### config.mk
export PLATFORM = ihp-sg13g2
export DESIGN_NAME = noc_credit_rx_port_flat
export DESIGN_NICKNAME = d
export VERILOG_FILES = /design/src/rtl/noc_flit_pkg.sv /design/src/rtl/noc_credit_rx_port_if.sv /design/src/rtl/noc_rx_fifo.sv /design/src/rtl/noc_credit_rx_port.sv /design/src/flat_wrapper.sv
export SDC_FILE = /design/constraint.sdc
export NUM_CORES = 1
export LEC_CHECK = 0
export BUFFER_PORTS_ARGS = -buffer_cell sg13g2_buf_4
export CORE_MARGIN = 35
export CORE_UTILIZATION = 60
export CTS_CLUSTER_DIAMETER = 50
export CTS_CLUSTER_SIZE = 4
export DETAILED_ROUTE_END_ITERATION = 8
export HOLD_SLACK_MARGIN = 0.03
export PLACE_DENSITY = 0.82
export SLEW_MARGIN = 10
export SYNTH_ARGS = -nofsm -noshare
export SYNTH_HDL_FRONTEND = slang
export SYNTH_SLANG_ARGS = --single-unit
### constraint.sdc
create_clock -name clk -period 1.4 [get_ports clk]
set_input_delay 0.14 -clock clk [delete_from_list [all_inputs] [get_ports clk]]
set_output_delay 0.14 -clock clk [all_outputs]
set_load 0.05 [all_outputs]
### src/rtl/noc_flit_pkg.sv
// Shared flit-link definitions: widths, flit type codes and framing FSM states
// for the credit-based receive port.
package noc_flit_pkg;

  localparam int FLIT_W  = 20;
  localparam int DEPTH   = 8;
  localparam int AW      = 3;
  localparam int TYPE_HI = 19;
  localparam int TYPE_LO = 18;

  typedef enum logic [1:0] {
    FT_BODY   = 2'b00,
    FT_TAIL   = 2'b01,
    FT_HEAD   = 2'b10,
    FT_SINGLE = 2'b11
  } flit_type_t;

  typedef enum logic {
    ST_IDLE   = 1'b0,
    ST_IN_PKT = 1'b1
  } rx_state_t;

  function automatic flit_type_t flit_type(input logic [FLIT_W-1:0] flit);
    return flit_type_t'(flit[TYPE_HI:TYPE_LO]);
  endfunction

endpackage

### src/rtl/noc_credit_rx_port_if.sv
// Flit link bundle: upstream flit/valid with credit return, plus the
// downstream valid/ready drain side.
interface noc_credit_rx_port_if;
  import noc_flit_pkg::*;

  logic [FLIT_W-1:0] datain;
  logic              in_valid;
  logic              co;
  logic [FLIT_W-1:0] dataout;
  logic              out_valid;
  logic              out_ready;

  modport master (
    output datain, in_valid, out_ready,
    input  co, dataout, out_valid
  );

  modport slave (
    input  datain, in_valid, out_ready,
    output co, dataout, out_valid
  );
endinterface

### src/rtl/noc_rx_fifo.sv
// Synchronous first-word-fall-through FIFO; the caller guarantees push only
// when not full (or popping) and pop only when non-empty.
module noc_rx_fifo
  import noc_flit_pkg::*;
(
  input  logic              clk,
  input  logic              rst,
  input  logic              push,
  input  logic              pop,
  input  logic [FLIT_W-1:0] wdata,
  output logic [FLIT_W-1:0] rdata,
  output logic              empty,
  output logic              full,
  output logic [AW:0]       count
);

  logic [FLIT_W-1:0] mem [DEPTH];
  logic [AW-1:0]     wr_ptr_reg;
  logic [AW-1:0]     rd_ptr_reg;
  logic [AW:0]       count_reg;
  logic [AW:0]       count_next;

  // Storage carries no reset; stale entries are never visible while empty.
  always_ff @(posedge clk) begin
    if (push) mem[wr_ptr_reg] <= wdata;
  end

  assign count_next = count_reg + (AW+1)'(push) - (AW+1)'(pop);

  always_ff @(posedge clk) begin
    if (rst) begin
      wr_ptr_reg <= '0;
      rd_ptr_reg <= '0;
      count_reg  <= '0;
    end else begin
      if (push) wr_ptr_reg <= wr_ptr_reg + 1'b1;
      if (pop)  rd_ptr_reg <= rd_ptr_reg + 1'b1;
      count_reg <= count_next;
    end
  end

  assign rdata = mem[rd_ptr_reg];
  assign empty = (count_reg == '0);
  assign full  = (count_reg == (AW+1)'(DEPTH));
  assign count = count_reg;

endmodule

### src/rtl/noc_credit_rx_port.sv
// Receive endpoint of the credit flit link: buffers flits, returns one credit
// per drained flit, and checks head/body/tail framing.
module noc_credit_rx_port
  import noc_flit_pkg::*;
(
  input  logic                 clk,
  input  logic                 rst,
  noc_credit_rx_port_if.slave  link,
  output logic [AW:0]          count,
  output logic                 overflow,
  output logic                 frame_err,
  output logic [15:0]          pkt_cnt
);

  logic        empty;
  logic        full;
  logic        push;
  logic        pop;
  logic        drop;
  logic        co_reg;
  logic        overflow_reg;
  logic        frame_err_reg;
  logic [15:0] pkt_cnt_reg;
  rx_state_t   state_reg;
  rx_state_t   state_next;
  logic        err_set;
  logic        pkt_inc;

  assign pop  = link.out_valid & link.out_ready;
  // A full FIFO still takes a flit when the head leaves in the same cycle.
  assign push = link.in_valid & (~full | pop);
  assign drop = link.in_valid & full & ~pop;

  noc_rx_fifo u_fifo (
    .clk   (clk),
    .rst   (rst),
    .push  (push),
    .pop   (pop),
    .wdata (link.datain),
    .rdata (link.dataout),
    .empty (empty),
    .full  (full),
    .count (count)
  );

  assign link.out_valid = ~empty;

  always_comb begin
    state_next = state_reg;
    err_set    = 1'b0;
    pkt_inc    = 1'b0;
    if (push) begin
      unique case (state_reg)
        ST_IDLE: begin
          unique case (flit_type(link.datain))
            FT_HEAD:   state_next = ST_IN_PKT;
            FT_SINGLE: pkt_inc    = 1'b1;
            default:   err_set    = 1'b1;
          endcase
        end
        ST_IN_PKT: begin
          unique case (flit_type(link.datain))
            FT_BODY: state_next = ST_IN_PKT;
            FT_TAIL: begin
              state_next = ST_IDLE;
              pkt_inc    = 1'b1;
            end
            FT_HEAD: err_set = 1'b1;
            FT_SINGLE: begin
              state_next = ST_IDLE;
              err_set    = 1'b1;
              pkt_inc    = 1'b1;
            end
          endcase
        end
      endcase
    end
  end

  always_ff @(posedge clk) begin
    if (rst) begin
      state_reg     <= ST_IDLE;
      co_reg        <= 1'b0;
      overflow_reg  <= 1'b0;
      frame_err_reg <= 1'b0;
      pkt_cnt_reg   <= '0;
    end else begin
      state_reg <= state_next;
      co_reg    <= pop;
      if (drop)    overflow_reg  <= 1'b1;
      if (err_set) frame_err_reg <= 1'b1;
      if (pkt_inc) pkt_cnt_reg   <= pkt_cnt_reg + 16'd1;
    end
  end

  assign link.co   = co_reg;
  assign overflow  = overflow_reg;
  assign frame_err = frame_err_reg;
  assign pkt_cnt   = pkt_cnt_reg;

endmodule

### src/flat_wrapper.sv
// flat-port wrapper written by rule: the top's interface ports become plain ports
module noc_credit_rx_port_flat import noc_flit_pkg::*;
  (clk, rst, count, overflow, frame_err, pkt_cnt, link_datain, link_in_valid, link_out_ready, link_co, link_dataout, link_out_valid);
  noc_credit_rx_port_if link_i ();
  input  logic clk;
  input  logic rst;
  output logic [AW:0] count;
  output logic overflow;
  output logic frame_err;
  output logic [15:0] pkt_cnt;
  input wire logic [$bits(link_i.datain)-1:0] link_datain;
  input wire logic [$bits(link_i.in_valid)-1:0] link_in_valid;
  input wire logic [$bits(link_i.out_ready)-1:0] link_out_ready;
  output wire logic [$bits(link_i.co)-1:0] link_co;
  output wire logic [$bits(link_i.dataout)-1:0] link_dataout;
  output wire logic [$bits(link_i.out_valid)-1:0] link_out_valid;
  assign link_i.datain = link_datain;
  assign link_i.in_valid = link_in_valid;
  assign link_i.out_ready = link_out_ready;
  assign link_co = link_i.co;
  assign link_dataout = link_i.dataout;
  assign link_out_valid = link_i.out_valid;
  noc_credit_rx_port u_core (.clk(clk), .rst(rst), .link(link_i), .count(count), .overflow(overflow), .frame_err(frame_err), .pkt_cnt(pkt_cnt));
endmodule
; After elaboration in Yosys (flattened, before gate mapping)
; Memory sizes are Yosys's and may differ from the RTL's. A register that Yosys moved wholly into a read port is not among the register bits.
; Cells that the tools add are included.
[op_classes]
addsub = 5
n_mul = 0
n_mux = 15
reduce_logical = 3
div = 0
bitwise_logic = 9
eq_ne = 4
order_cmp = 0
shift = 0
[op_table]
columns = op, count
row1 = "adder 16 x 1 -> 16 bit, second input constant", 1
row2 = two-way mux 1 bit, 10
row3 = "adder 3 x 1 -> 3 bit, second input constant", 2
row4 = two-way mux 3 bit, 2
row5 = one-hot mux 1 bit (2 select lines), 3
row6 = adder 4 x 1 -> 4 bit, 1
row7 = AND 1 bit, 4
row8 = "equality test 2 bit, second input constant", 2
row9 = "equality test 4 bit, second input constant", 1
row10 = zero test 4 bit, 1
row11 = inverter 1 bit, 4
row12 = OR reduction 2 bit, 2
row13 = subtractor 4 x 1 -> 4 bit, 1
row14 = "equality test 2 x 1 -> 1 bit, second input constant", 1
row15 = bitwise OR 1 bit, 1
[word_totals]
out_inout_bits = 44
ff_bits = 30
latchBits = 0
rom_bits = 0
ramBits = 160
memories = 1
[mem_list]
columns = name, depth, width, read_ports, rd_ports_with_merged_regs, wr, line_no
row1 = u_core.u_fifo.mem, 8, 20, 1, 1, 1, noc_rx_fifo.sv:17  ; logic [FLIT_W-1:0] mem [DEPTH];

; Logic depth before layout (Yosys ltp)
; Gate-level depths: netlist of the first run.
[logic_depth]
word_depth = 7
mapped_depth = 8
depth_no_buf = 4

; Hierarchy
; From an unflattened synthesis of the first run, not the netlist that was laid out.
[unflattened]
cells_unflattened = 620
area_unflattened_um2 = 16480.2
[by_module_without_submodules]
columns = mod, area_each_um2, cells_each, n_inst, seq_area_each_um2
row1 = noc_rx_fifo, 14529.7, 500, 1, 8475.1
row2 = noc_credit_rx_port, 1950.5, 120, 1, 979.8

; Worst setup path after synthesis of the first run
; OpenSTA, ideal clock, no wires.
[synth_timing]
path_type = register to register
startpoint = register u_core.u_fifo.count_reg[1], in the netlist u_core.u_fifo.count[1]
endpoint = memory u_core.u_fifo.mem[1][19]
required_time_ps = 1278
setup_ps = 122
period_less_slack_ps = 1394
path_stages_with_launch = 9
path_slack_ps = 6
t_arrival_ps = 1272
path_cell_list = dfrbpq_1 buf_16 nor3_2 a21o_1 buf_4 buf_8 nor4_2 buf_8 mux2_1
[synth_via]
elab_chain_cells = 7
[synth_rtl]
columns = element, line_no
row1 = start: declaration, noc_rx_fifo.sv:20  ; logic [AW:0] count_reg;
row2 = start signal: assignment, noc_rx_fifo.sv:38  ; count_reg <= count_next;
row3 = zero test 4 bit, noc_rx_fifo.sv:43  ; assign empty = (count_reg == '0);
row4 = inverter 1 bit, noc_credit_rx_port.sv:46  ; assign link.out_valid = ~empty;
row5 = AND 1 bit, noc_credit_rx_port.sv:29  ; assign pop = link.out_valid & link.out_ready;
row6 = bitwise OR 1 bit (*), noc_credit_rx_port.sv:31  ; assign push = link.in_valid & (~full | pop);
row7 = AND 1 bit (*), noc_credit_rx_port.sv:31
row8 = two-way mux 1 bit (*), noc_rx_fifo.sv:25  ; if (push) mem[wr_ptr_reg] <= wdata;
row9 = two-way mux 1 bit (implied by the code) (*), noc_rx_fifo.sv:25
row10 = end: declaration, noc_rx_fifo.sv:17
; Mark *: on every way between the ends. The rest lies on a longest branch, timed or not.

==> run metrics, run 1 <==
final instance area 0.0211 sq mm; Chip Height 238 um; Worst Max-Slew Pin Slew 0.345 ns; P_leak 580 nW; synth warn 1; remaining antenna violation count after routing 0; FF-to-FF path depth 5; RSZ-0062 raised after global routing yes; number of buffers created by CTS 49; clock latency at the later pin of the worst-skew pair 0.37 ns; crit end category primary output; FP Rows 43; Finished Layout Cells 966; ant diodes 0; Fin Hold WS 0.0717 ns; post-DR vias/cell 5.86; slew margin rel. 86.2%; DP Area 0.0189 sq mm; max-fanout violation count 1; max FFs per register 160; setup violators final 7; Mapped Avg Cell Area 26.2 sq um; P&R area growth vs syn 24.7%; vias post-DR 5665; max-slew violation count 0; Final period util 102%; final hold vios 0; WHS Endpoint u_core.pkt_cnt[0]; DR DRC count 0; Post-Syn Area 0.0169 sq mm; top-area cell type share of the netlist area 56.0%; initial DRC count 227; synth cell count leaders 195 x mux2_1, 193 x dfrbpq_1, 40 x mux4_1; CP required 1.26 ns; violations in the final reports fanout limit, setup timing; initial antenna violation count 0; HP Class in -> reg; Initial Utilization 62.0%; Die Wd 238 um; #FFs+latches synth 193; Tap Count 0; r2r setup slk 0.10 ns; hold wc startpoint link_datain[18]; most frequently used flop master after synthesis dfrbpq_1; worst-path maximum fanout 7; R2R Path Start u_core.u_fifo.count[0]; share of layout cells above drive strength 1 16.6%; CTS tree built; CP arrival 1.28 ns; IO buf count 67; Setup WS pre-CTS 0.0574 ns; power density over the cells 793 mW/mm^2; Startpoint Class flip-flop; placed cell count 894; worst hold path depth 4; setup TNS -0.108 ns; I/O Pins 68; layout net count 991; root buffer cell buf_8; Detailed Place HPWL 21800 um; CTS Sinks 193; Fmax 702 MHz; outcome complete, but fails checks; Max Cap Viol 0; VDD IR-drop max 9.84 mV; grt ovf 0; Final Util 77.4%; clock buffer depth 3; drt total wl 29200 um; H-tree depth 5; clk_skew 0.00401 ns; average wire per standard cell 30.2 um; min Tclk post-route 1.42 ns; Tot Pwr 16.7 mW; total track usage 6.78%; pin count of the biggest net entering global routing 17; Critical R2R Capture u_core.u_fifo.mem[2][12]; Post-Syn Instances 645; Core Area 0.0272 sq mm; Die ar. 0.0565 sq mm; gp weighted congestion 0.528; final worst slack -0.0239 ns; count leader, synth mux2_1; area leader, netlist dfrbpq_1; Layout fillers 935; first drt pass iteration count 4; vias in the first global route 6295; first-pass GRT wire length 45200 um; sequential area share after synthesis 56.0%; crit path kind reg -> out; Synth cell types 33; Clock Pin Slew Worst Setup and Hold Paths 0.03 ns; Area contributors post-synth dfrbpq_1 56%, mux2_1 21%, mux4_1 9.0%
-- repair_timing --
| item | CTS | global route |
|---|---|---|
| gates cloned | 0 | 0 |
| setup endpoints to repair | 20 | 62 |
| gates resized for setup | 28 | 8 |
| pin swaps | 0 | 3 |
| endpoints found under the hold margin | 147 | 0 |
| setup buffers | 1 | 0 |
| hold buffers | 21 | 0 |
-- area by class of cell --
cell class | count | area (sq um) | share of cell area (%)
Sequential cell | 193 | 9460 | 44.9
Multi-Input combinational cell | 366 | 6350 | 30.2
Timing Repair Buffer | 153 | 2280 | 10.8
Clock buffer | 49 | 1500 | 7.14
Tie cell | 193 | 1400 | 6.65
Inverter | 11 | 61.7 | 0.293
Clock inverter | 1 | 5.44 | 0.0258
-- placed cells by master, fill, tap and decap left out, drive strengths merged, types with 4 or more instances in the layout --
cell and count:
a21oi 14, nor2 27, xnor2 4, and4 5, tiehi 193, inv 12, nor4 8, dlygate4sd3 21
mux4 40, nor3 12, nand4 5, dfrbpq 193, buf 181, mux2 195, o21ai 6, nor2b 15
nand2 11, nand3 7
-- routing by layer --
layer   wire [um]  vias up  global-route usage [%]
Metal5         12        -                       0
Metal4        276        4                  0.0224
Metal1          -     2961                       -
Metal2      16200     2640                    16.8
Metal3      12700       60                    10.9
-- worst max path at each step --
stage | start | end | slack (ns)
after CTS | flip-flop | link_dataout[19] | -0.05
after detailed placement | u_core.u_fifo.count[0] | u_core.u_fifo.mem[2][12] | 0.06
after floorplan | u_core.u_fifo.count[1] | u_core.u_fifo.mem[1][19] | 0.006
after global placement | u_core.u_fifo.count[0] | u_core.u_fifo.mem[2][17] | 0.10
after global routing | flip-flop | link_dataout[19] | -0.10
final | flip-flop | link_dataout[19] | -0.02
-- logic make-up (layout without fill, tap and decap cells) --
family | Yosys count | after routing | share of synthesized area (%)
compound gates | 21 | 21 | 1.18
xor+xnor | 7 | 7 | 0.601
buf+inv | 85 | 214 | 6.38
flops | 193 | 193 | 56.0
mux | 235 | 235 | 30.0
other cells | 1 | 193 | 0.0430
simple gates | 103 | 103 | 5.86
-- worst max-delay path, stage by stage, from the launching register on --
cell	delay [ns]
dfrbpq_2	0.20
buf_8	0.11
buf_8	0.10
mux4_1	0.22
mux2_1	0.16
buf_8	0.11
-- power by group --
group / switching (mW) / internal [mW]
sequential: 0.357 / 8.67
clock: 1.66 / 3.39
combinational: 1.22 / 1.42
total: 3.23 / 13.5
Note: power is estimated with default switching activity, not from simulation.
==> run 2: changes to the inputs <==
- clock period: 1.4 -> 1.8 ns (I/O delays scaled with it)
==> run 2 against run 1 <==
  * The flow finishes with violations (fanout limit)
  * Worst hold slack got worse by 0.017 ns
  * Via count did not move
  * Total power fell by 23%
  * Clock power fell by 23%
  * Core utilization fell by 1.9 points
  * Die area did not move
  * Register-to-register slack improved by 0.10 ns
  * Setup slack improved by 0.18 ns
  * Routed wire length fell by 0.87%
  * Global-route usage barely moved
  * Non-clock buffer count fell by 15
==> run metrics, run 2 (synthesized netlist as in run 1, its figures left out) <==
outcome complete, but fails checks; violations in the final reports fanout limit; Fmax 609 MHz; share of layout cells above drive strength 1 14.9%; final hold vios 0; clock latency at the later pin of the worst-skew pair 0.37 ns; vias in the first global route 6263; Startpoint Class flip-flop; cell-internal power 10.4 mW; CP cell instances buf_8 > buf_1 > mux4_1 > mux2_1 > buf_4; max-fanout violation count 1; initial antenna violation count 0; first drt pass iteration count 4; min Tclk post-route 1.64 ns; Psw 2.48 mW; ant diodes 0; pin count of the biggest net entering global routing 17; setup violators final 0; gp weighted congestion 0.528; CP required 1.62 ns; sequential share of power 54.7%; post-DR vias/cell 5.96; max-slew violation count 0; CP arrival 1.46 ns; DP Area 0.0187 sq mm; DR DRC count 0; root buffer cell buf_8; Clock Pin Slew Worst Setup and Hold Paths 0.03 ns; clock buffer depth 3; worst-path maximum fanout 8; Die ar. 0.0565 sq mm; slew margin rel. 80.2%; Worst Max-Slew Pin Slew 0.497 ns; most frequent cells in the layout 195 x mux2_1, 193 x tiehi, 191 x dfrbpq_1, 73 x buf_4, 40 x mux4_1; P&R area growth vs syn 21.7%; Die Wd 238 um; HP Class in -> reg; most common cell after layout, fill and taps aside mux2_1; crit end category primary output; Final period util 91.2%; IO buf count 67; Initial Utilization 62.0%; vias post-DR 5665; CTS Sinks 193; Clk pwr share 30.4%; Slowest-stage cell, CP dfrbpq_2; grt ovf 0; total track usage 6.82%; layout net count 976; initial DRC count 242; crit path kind reg -> out; remaining antenna violation count after routing 0; FP Rows 43; H-tree depth 5; number of buffers created by CTS 49; Core Area 0.0272 sq mm; max incr delay on CP 0.26 ns; I/O Pins 68; Detailed Place HPWL 21400 um; Comb pwr share 14.9%; switching share of power 19.3%; Tap Count 0; clk_skew 0.00570 ns; power density over the cells 626 mW/mm^2; final instance area 0.0206 sq mm; Post-CTS Setup Bufs 0; average wire per standard cell 30.4 um; max FFs per register 160; Chip Height 238 um; drt total wl 28900 um; Max Cap Viol 0; setup TNS 0 ns; first-pass GRT wire length 45100 um; VDD IR-drop max 7.82 mV; RSZ-0062 raised after global routing no; CTS tree built; P_leak 592 nW
## run 2: changes by cell type in the layout (fill, tap and decap cells not counted)
cell,change
buf_4,+7
buf_16,-5
buf_8,-15
dfrbpq_2,-2
buf_1,+3
dlygate4sd3_1,-2
dfrbpq_1,+2
buf_2,-3
## run 2: critical path, delay by kind of cell (launching register included)
kind | cells | cell delay (ns)
buffers and inverters | 3 | 0.42
flip-flops | 1 | 0.26
multiplexers | 2 | 0.41
## run 2: timing repair
item | in CTS | in global routing
resized for setup | 0 | 3
hold endpoints to repair | 127 | 0
hold buffers | 19 | 0
endpoints found under the setup margin | 0 | 8
## run 2: layout make-up
| cell class | instances | area (sq um) |
|---|---|---|
| sequential | 193 | 9460 |
| fill | 994 | 6680 |
| multi-input combinational | 366 | 6350 |
| timing repair buffer | 138 | 1770 |
| clock buffer | 49 | 1500 |
| tie | 193 | 1400 |
| inverter | 11 | 61.7 |
| clock inverter | 1 | 5.44 |
## run 2: metrics by stage
step | power, mW | utilization, % | hold slack, ns | setup slack [ns] | std cells
3_3_place_gp | 8.89 | 68.8 | 0.281 | 0.267 | 882
6_report | 12.9 | 75.5 | 0.0552 | 0.158 | 951
5_1_grt | 13.3 | 75.5 | 0.0371 | 0.0546 | 951
3_5_place_dp | 8.98 | 68.8 | 0.284 | 0.216 | 882
4_1_cts | 12.9 | 75.5 | 0.0358 | 0.00146 | 951
2_1_floorplan | 8.41 | - | 0.280 | 0.406 | 837
## run 2: layer usage
layer	global-route usage, %	wire, um	vias up	part of all wire, %
Metal2	17.1	15800	2623	54
Metal3	10.7	12400	110	43
Metal5	0	7	-	0.024
Metal4	0.202	767	2	2.7
Metal1	-	-	2930	-
## run 2: path summary, 6_finish.rpt
check / from / end / slack (ns) / depth (start not counted)
hold reg to reg: u_core.frame_err / u_core.frame_err / 0.29 / 2
setup reg to reg: u_core.u_fifo.count[0] / u_core.u_fifo.mem[2][15] / 0.20 / 5
hold / removal: link_datain[18] / u_core.state_reg / 0.06 / 3
setup / recovery: flip-flop / link_dataout[19] / 0.16 / 5
## run 2: power groups by stage
stage          Sequential, mW  Combinational (mW)  Clock (mW)
2_1_floorplan            6.97                1.44           0
3_3_place_gp             7.04                1.85           0
3_5_place_dp             7.08                1.89           0
4_1_cts                  7.04                1.94        3.95
5_1_grt                  7.09                2.06        4.13
6_report                 7.04                1.91        3.91
==> run 3: changes to the inputs <==
- SETUP_SLACK_MARGIN: default -> 0.2
==> run 3 against run 2 <==
  * The flow still finishes with violations (fanout limit)
  * Die area did not move
  * Setup slack improved by 0.11 ns
  * Critical path depth stayed put
  * Via count about the same
  * First-iteration DRC count down 2.9%
  * Sequential power barely moved
==> run metrics, run 3 (synthesized netlist as in run 1, its figures left out) <==
outcome complete, but fails checks; violations in the final reports fanout limit; CP cell instances buf_8 > buf_2 > mux4_1 > mux2_1 > buf_4; vias in the first global route 6263; Startpoint Class flip-flop; r2r setup slk 0.36 ns; CTS tree built; DR DRC count 0; P_leak 587 nW; Die ar. 0.0565 sq mm; IO buf count 67; share of layout cells above drive strength 1 16.2%; final hold vios 0; drt total wl 29000 um; CP required 1.62 ns; Clock Pin Slew Worst Setup and Hold Paths 0.03 ns; remaining antenna violation count after routing 0; grt ovf 0; vias post-DR 5664; FP Rows 43; post-DR vias/cell 5.89; slew margin rel. 87.7%; Layout fillers 989; setup TNS 0 ns; Max Cap Viol 0; total track usage 6.82%; average wire per standard cell 30.2 um; max incr delay on CP 0.24 ns; Slowest-stage cell, CP mux4_1; final worst slack 0.267 ns; crit end category primary output; CP arrival 1.35 ns; RSZ-0062 raised after global routing yes; layout net count 986; Core Area 0.0272 sq mm; Die Wd 238 um; final instance area 0.0207 sq mm; I/O Pins 68; max FFs per register 160; number of buffers created by CTS 49; Worst Max-Slew Pin Slew 0.309 ns; Fmax 652 MHz; ant diodes 0; CTS Sinks 193; Tap Count 0; first-pass GRT wire length 45100 um; initial DRC count 235; gp weighted congestion 0.528; first drt pass iteration count 4; Chip Height 238 um; most common cell after layout, fill and taps aside mux2_1; clock latency at the later pin of the worst-skew pair 0.37 ns; crit path kind reg -> out; root buffer cell buf_8; clock buffer depth 3; pin count of the biggest net entering global routing 17; Detailed Place HPWL 21400 um; Setup WS pre-CTS 0.216 ns; min Tclk post-route 1.53 ns; power density over the cells 624 mW/mm^2; Final Util 75.9%; H-tree depth 5; VDD IR-drop max 12.2 mV; most frequent cells in the layout 195 x mux2_1, 193 x tiehi, 190 x dfrbpq_1, 74 x buf_4, 40 x mux4_1; max-fanout violation count 1; clk_skew 0.00652 ns; initial antenna violation count 0; max-slew violation count 0; Final period util 85.2%; DP Area 0.0187 sq mm; HP Class in -> reg; worst-path maximum fanout 8; setup violators final 0; P&R area growth vs syn 22.3%; Initial Utilization 62.0%
run 3: cell count changes in the layout (fill, tap and decap cells not counted), sizes merged:
cell,change
buf,+10
run 3: final timing paths:
check / startpoint / end / depth (start not counted)
min reg2reg: u_core.frame_err / u_core.frame_err / 2
min: link_datain[18] / u_core.state_reg / 3
max: flip-flop / link_dataout[19] / 5
max reg2reg: u_core.u_fifo.count[2] / u_core.u_fifo.mem[1][6] / 5
run 3: worst max-delay path, delay by kind of cell, from the launching register on:
| kind | cells | cell delay, ns |
|---|---|---|
| buffers and inverters | 3 | 0.36 |
| DFF | 1 | 0.22 |
| muxes | 2 | 0.40 |
run 3: cell type report:
cell class | instances | area, sq um | share of cell area (%)
clock inverters | 1 | 5.44 | 0.0263
inverters | 11 | 61.7 | 0.298
repair buffers | 148 | 1880 | 9.09
multi-input cells | 366 | 6360 | 30.8
clock buffers | 49 | 1500 | 7.28
tie cells | 193 | 1400 | 6.78
flip-flops and latches | 193 | 9460 | 45.8
run 3: repair_timing:
item                                    4_1_cts  5_1_grt
endpoints found under the setup margin       21       53
hold endpoints to repair                    127        0
resized for setup                             7       10
setup buffers                                 1        9
hold buffers                                 19        0
pin swaps                                     1        1
run 3: metal layers:
layer	global-route usage (%)	wire [um]	up-vias
Metal1	-	-	2940
Metal2	17.1	15800	2614
Metal3	10.7	12400	110
Metal4	0.202	806	0
Metal5	0	0	-
run 3: metrics by stage:
stage               instances  power [mW]  hold slack (ns)
floorplan                 837        8.41            0.280
global placement          882        8.89            0.281
detailed placement        882        8.98            0.284
CTS                       952        12.9           0.0358
global route              961        13.3           0.0371
finish                    961        12.9           0.0584
run 3: report_power, final:
group	switching, mW	total (mW)	internal (mW)
Clock	1.28	3.92	2.64
Sequential	0.295	7.03	6.74
Combinational	0.917	1.94	1.02
Total	2.49	12.9	10.4
